File: src/rtl/grf_scoreboard_if.sv
// rtl/grf_scoreboard_if.sv - Issue request / hazard status bundle between decode and the GRF scoreboard
interface grf_scoreboard_if #(
    parameter int NREG  = 32,
    parameter int CNT_W = 3
);
    localparam int RW = $clog2(NREG);

    logic             issue_valid;
    logic [RW-1:0]    issue_dst;
    logic [CNT_W-1:0] issue_lat;
    logic [RW-1:0]    rs_a;
    logic [RW-1:0]    rs_b;
    logic             need_a;
    logic             need_b;
    logic             issue_ready;
    logic             stall_raw;
    logic             stall_waw;
    logic             stall_port;
    logic [NREG-1:0]  busy_mask;
    logic             wb_due;

    modport master (
        output issue_valid, issue_dst, issue_lat, rs_a, rs_b, need_a, need_b,
        input  issue_ready, stall_raw, stall_waw, stall_port, busy_mask, wb_due
    );

    modport slave (
        input  issue_valid, issue_dst, issue_lat, rs_a, rs_b, need_a, need_b,
        output issue_ready, stall_raw, stall_waw, stall_port, busy_mask, wb_due
    );
endinterface

File: src/rtl/grf_scoreboard.sv
// rtl/grf_scoreboard.sv - Per-register write-latency scoreboard gating issue on RAW/WAW/write-port hazards (optional SCB_TRACE_EN)
module grf_scoreboard #(
    parameter int NREG  = 32,
    parameter int CNT_W = 3
) (
    input  logic               clk,
    input  logic               reset,
    grf_scoreboard_if.slave    sb
);
    localparam int RW     = $clog2(NREG);
    localparam int MAXLAT = (1 << CNT_W) - 1;

    logic [CNT_W-1:0] cnt [NREG];
    logic [MAXLAT:0]  sched;
    logic [MAXLAT:0]  sched_nxt;
    logic             tracked;
    logic             raw_a;
    logic             raw_b;
    logic             fire_trk;

    assign tracked = (sb.issue_dst != '0) && (sb.issue_lat != '0);

    // cnt == 1 lands this cycle and is covered by the GRF bypass, hence >= 2
    assign raw_a = sb.need_a && (sb.rs_a != '0) && (cnt[sb.rs_a] >= CNT_W'(2));
    assign raw_b = sb.need_b && (sb.rs_b != '0) && (cnt[sb.rs_b] >= CNT_W'(2));

    assign sb.stall_raw   = sb.issue_valid && (raw_a || raw_b);
    assign sb.stall_waw   = sb.issue_valid && tracked && (cnt[sb.issue_dst] > sb.issue_lat);
    assign sb.stall_port  = sb.issue_valid && tracked && sched[sb.issue_lat];
    assign sb.issue_ready = ~(sb.stall_raw | sb.stall_waw | sb.stall_port);
    assign sb.wb_due      = sched[0];

    assign fire_trk = sb.issue_valid && sb.issue_ready && tracked;

    always_comb begin
        sb.busy_mask = '0;
        for (int r = 1; r < NREG; r++) begin
            sb.busy_mask[r] = (cnt[r] != '0);
        end
    end

    always_comb begin
        sched_nxt = sched >> 1;
        if (fire_trk) begin
            sched_nxt[sb.issue_lat - CNT_W'(1)] = 1'b1;
        end
    end

    always_ff @(posedge clk or negedge reset) begin
        if (!reset) begin
            for (int r = 0; r < NREG; r++) begin
                cnt[r] <= '0;
            end
            sched <= '0;
        end else begin
            cnt[0] <= '0;
            for (int r = 1; r < NREG; r++) begin
                if (fire_trk && (sb.issue_dst == RW'(r))) begin
                    cnt[r] <= sb.issue_lat;
                end else if (cnt[r] != '0) begin
                    cnt[r] <= cnt[r] - CNT_W'(1);
                end
            end
            sched <= sched_nxt;
        end
    end

`ifdef SCB_TRACE_EN
    always @(posedge clk) begin
        if (reset) begin
            if (fire_trk) begin
                $display("%d@scb: $%d lat %d", $time, sb.issue_dst, sb.issue_lat);
            end
            if (sb.issue_valid && !sb.issue_ready) begin
                $display("%d@scb: stall raw %b waw %b port %b", $time,
                         sb.stall_raw, sb.stall_waw, sb.stall_port);
            end
        end
    end
`endif

endmodule

File: src/flat_wrapper.sv
// flat-port wrapper written by rule: the top's interface ports become plain ports
module grf_scoreboard_flat 
#(
    parameter int NREG  = 32,
    parameter int CNT_W = 3
)
  (clk, reset, sb_issue_valid, sb_issue_dst, sb_issue_lat, sb_rs_a, sb_rs_b, sb_need_a, sb_need_b, sb_issue_ready, sb_stall_raw, sb_stall_waw, sb_stall_port, sb_busy_mask, sb_wb_due);
  grf_scoreboard_if #(.NREG(NREG), .CNT_W(CNT_W)) sb_i ();
  input  logic clk;
  input  logic reset;
  input wire logic [$bits(sb_i.issue_valid)-1:0] sb_issue_valid;
  input wire logic [$bits(sb_i.issue_dst)-1:0] sb_issue_dst;
  input wire logic [$bits(sb_i.issue_lat)-1:0] sb_issue_lat;
  input wire logic [$bits(sb_i.rs_a)-1:0] sb_rs_a;
  input wire logic [$bits(sb_i.rs_b)-1:0] sb_rs_b;
  input wire logic [$bits(sb_i.need_a)-1:0] sb_need_a;
  input wire logic [$bits(sb_i.need_b)-1:0] sb_need_b;
  output wire logic [$bits(sb_i.issue_ready)-1:0] sb_issue_ready;
  output wire logic [$bits(sb_i.stall_raw)-1:0] sb_stall_raw;
  output wire logic [$bits(sb_i.stall_waw)-1:0] sb_stall_waw;
  output wire logic [$bits(sb_i.stall_port)-1:0] sb_stall_port;
  output wire logic [$bits(sb_i.busy_mask)-1:0] sb_busy_mask;
  output wire logic [$bits(sb_i.wb_due)-1:0] sb_wb_due;
  assign sb_i.issue_valid = sb_issue_valid;
  assign sb_i.issue_dst = sb_issue_dst;
  assign sb_i.issue_lat = sb_issue_lat;
  assign sb_i.rs_a = sb_rs_a;
  assign sb_i.rs_b = sb_rs_b;
  assign sb_i.need_a = sb_need_a;
  assign sb_i.need_b = sb_need_b;
  assign sb_issue_ready = sb_i.issue_ready;
  assign sb_stall_raw = sb_i.stall_raw;
  assign sb_stall_waw = sb_i.stall_waw;
  assign sb_stall_port = sb_i.stall_port;
  assign sb_busy_mask = sb_i.busy_mask;
  assign sb_wb_due = sb_i.wb_due;
  grf_scoreboard #(.NREG(NREG), .CNT_W(CNT_W)) u_core (.clk(clk), .reset(reset), .sb(sb_i));
endmodule
File: config.mk
export PLATFORM = ihp-sg13g2
export DESIGN_NAME = grf_scoreboard_flat
export DESIGN_NICKNAME = d
export VERILOG_FILES = /design/src/rtl/grf_scoreboard_if.sv /design/src/rtl/grf_scoreboard.sv /design/src/flat_wrapper.sv
export SDC_FILE = /design/constraint.sdc
export NUM_CORES = 1
export LEC_CHECK = 0
export BUFFER_PORTS_ARGS = -buffer_cell sg13g2_buf_4
export CAP_MARGIN = 20
export CORE_AREA = 22 22 175 193
export CTS_BUF_LIST = sg13g2_buf_2
export CTS_CLUSTER_DIAMETER = 60
export DETAILED_ROUTE_END_ITERATION = 7
export DIE_AREA = 0 0 197 215
export PLACE_DENSITY = 0.72
export SETUP_SLACK_MARGIN = 0.3
export SLEW_MARGIN = 20
export SYNTH_ARGS = -nofsm -noshare
export SYNTH_HDL_FRONTEND = slang
export SYNTH_SLANG_ARGS = --single-unit
File: constraint.sdc
create_clock -name clk -period 2.25 [get_ports clk]
set_input_delay 0.225 -clock clk [delete_from_list [all_inputs] [get_ports clk]]
set_output_delay 0.225 -clock clk [all_outputs]
set_load 0.02 [all_outputs]
==> impl_metrics.csv <==
group,metric,value,unit
critical_path,worst_ep_arrival_time,1830,ps
clock_network,cts.path.max_buffers,2,
sta,fmax,0.486,GHz
cells_and_area,num_antenna_cells,0,
grt,grt_pass1_vias,6187,
power_and_ir_drop,power.total,3.44,mW
cells_and_area,nNetsFinal,915,
die,rows,45,
cells_and_area,post_route_cells_drive_above_1_share,0.254,
place,gp_congestion,0.535,
critical_path,crit_required,2030,ps
clock_network,cts_sinks,100,
logic_synthesis,syn-cell-area,13400,um^2
critical_path,crit_type,"reg2out",
routing,first_iter_violations,434,
status,failed_checks,"fanout limit",
logic_synthesis,synth_top_area_frac,0.365,
clock_network,cts_buffers,17,
die,initial_core_util,0.517,
critical_path,path_max_fanout,2,
cells_and_area,fin_util,0.577,
place,dp_hpwl,22200,um
die,ios,60,
die,die_y,215,um
sta,layout_worst_path_cycle_share,0.914,
routing,drc,0,
sta,finalHoldViolCount,0,
clock_network,htreeDepth,4,
logic_synthesis,syn_avg_cell_area,18.6,um^2
logic_synthesis,synth.distinct_cells,35,
sta,skew,18.6,ps
clock_network,cts_root_buffer,"buf_2",
sta,tightest_slew,422,ps
clock_network,insertion_delay,360,ps
min_path,hold_class,"in2reg",
sta,rsz0062_at_grt,"true",
place,numPortBuffers,58,
cells_and_area,fill_cells,1359,
critical_path,r2r_start,"u_core.cnt[39]",
grt,grtUsagemetal4,0.00182,
grt,busiest_layer,"Metal2",
logic_synthesis,synth-warning-count,1,
critical_path,ff2ff_path_depth,12,
critical_path,path_cells,"mux2_2 -> mux4_1 -> mux2_1 -> a22oi_1 -> buf_2 -> a21oi_2 -> o21ai_1 -> nand2b_1 -> nor3_2 -> buf_4",
routing,ant_nets,0,
critical_path,start_kind,"flop",
clock_network,clk_pin_slew,90,ps
sta,drv_fanout,1,
die,dieArea,42400,um^2
logic_synthesis,yosys_register_bits,100,
sta,holdWs,124,ps
power_and_ir_drop,powerDensity,230,nW/um^2
critical_path,r2r_end,"u_core.cnt[82]",
grt,grt_max_degree,17,
routing,viasPerCell,6.92,
critical_path,crit_path_start,"u_core.cnt[39]",
cells_and_area,syn_to_final_growth,11.5,%
routing,routed_wl,28400,um
grt,gr-total-overflow,0,
critical_path,endpoint,"sb_issue_ready",
critical_path,reg2reg_slack,290,ps
clock_network,cts_tree,"done",
place,dp_cells,825,
logic_synthesis,yosysTopAreaCell,"dfrbpq_1",
cells_and_area,fin_cells,902,
grt,antenna_found_initial,0,
routing,post_drt_wl_per_cell,31.5,um
routing,first_pass_iters,5,
run,drv_cap,0,
logic_synthesis,yosysSeqAreaShare,0.365,
critical_path,slowest_stage,"dfrbpq_2",
sta,fin_crit,2060,ps
logic_synthesis,yosys-top-cells-area,"dfrbpq_1, mux2_1, mux4_1, nor2_1, buf_8",
grt,metal2_usage,0.228,
grt,grt_util_metal3,0.139,
grt,grt_pass1_wl,43600,um
die,tap_cells,0,
sta,report.final.slew_viol_count,0,
sta,relSlewSlack,0.832,
die,die_w,197,um
routing,num_vias,6243,
logic_synthesis,synth_nets,745,
die,core-area,26000,um^2
status,status,"finished with violations",
cells_and_area,final_common_cell,"mux2_1",
grt,grtUsageTotal,0.0894,
power_and_ir_drop,power.leakage,779,nW
power_and_ir_drop,peakVddDrop,0.00860,V
critical_path,cp-end-kind,"output pin",
critical_path,cpPeakStageDelay,220,ps
sta,setup_viol,0,
logic_synthesis,syn_inst,722,
cells_and_area,layout_common_cells,"mux2_1, buf_1, nor2_1",
registers in the layout (all words and copies together), names as in the netlist:
signal and flops:
u_core.sched 7, u_core.cnt 93
worst min path at each step:
stage,slack [ps],startpoint,end,depth (start not counted)
floorplan,260,u_core.sched[3],u_core.sched[2],2
global placement,270,u_core.sched[4],u_core.sched[3],2
detailed placement,280,u_core.sched[4],u_core.sched[3],2
CTS,30,reset,u_core.cnt[68],1
global route,70,sb_issue_lat[1],u_core.sched[3],3
finish,120,sb_issue_lat[1],u_core.sched[3],3
timing repair:
action | 4_1_cts | 5_1_grt
setup buffers | 19 | 28
endpoints found under the setup margin | 99 | 99
hold buffers | 0 | 1
hold endpoints to repair | 0 | 1
pin swaps | 11 | 13
gates resized for setup | 42 | 58
synthesized netlist by cell type:
library cell	n
nor2b_1	40
tielo	1
nand3_1	12
nand2b_1	43
nand2_1	14
or2_1	5
and4_1	6
nand3b_1	3
nor2_2	2
a221oi_1	5
inv_2	1
dlygate4sd2_1	5
or2_2	1
o21ai_1	12
nand4_1	34
nor3_1	6
buf_4	5
nor4_2	26
mux4_1	32
buf_1	9
a21o_1	34
and2_1	33
nor4_1	6
nand2_2	2
mux2_2	4
dfrbpq_1	100
and3_1	2
buf_8	31
inv_1	13
mux2_1	107
a21oi_1	14
nor2_1	104
buf_16	3
buf_2	4
a22oi_1	3
metal layers:
layer / vias to the layer above / share of wire / wire (um)
Metal5: - / 0.0018 / 51
Metal1: 3049 / - / -
Metal2: 2958 / 0.51 / 14600
Metal4: 6 / 0.047 / 1330
Metal3: 230 / 0.44 / 12400
worst max-delay path, delay by kind of cell, from the launching register on:
family | cells | cell delay (ps)
flops | 1 | 220
simple gates | 2 | 250
mux | 3 | 460
compound gates | 3 | 300
buf+inv | 2 | 240
cell families after synthesis:
logic type      count (synthesis)  share of synthesized area
buf+inv                        71                     0.0887
simple gates                  339                      0.247
flops                         100                      0.365
other cells                     1                   0.000540
mux                           143                      0.241
compound gates                 68                     0.0575
final cells by class:
| cell class | count | area (um^2) | share of cell area |
|---|---|---|---|
| clock buffer | 17 | 154 | 0.0103 |
| timing repair buffer | 208 | 2250 | 0.150 |
| tie | 1 | 7.26 | 0.000485 |
| multi-input combinational | 550 | 7460 | 0.498 |
| clock inverter | 12 | 65.3 | 0.00436 |
| inverter | 14 | 83.5 | 0.00557 |
| sequential | 100 | 4950 | 0.331 |
where the power goes:
group	switching, mW	internal [mW]
Combinational	0.236	0.212
Sequential	0.0151	2.41
Clock	0.401	0.164
through the flow:
stage          setup WS, ps  cell area [um^2]  setup TNS (ps)
2_1_floorplan           410             13400               0
3_3_place_gp           39.4             14000               0
3_5_place_dp          -11.0             14000           -31.0
4_1_cts                 191             14500               0
5_1_grt                30.3             15000               0
6_report                194             15000               0
Power figures use the tool's default switching activity.
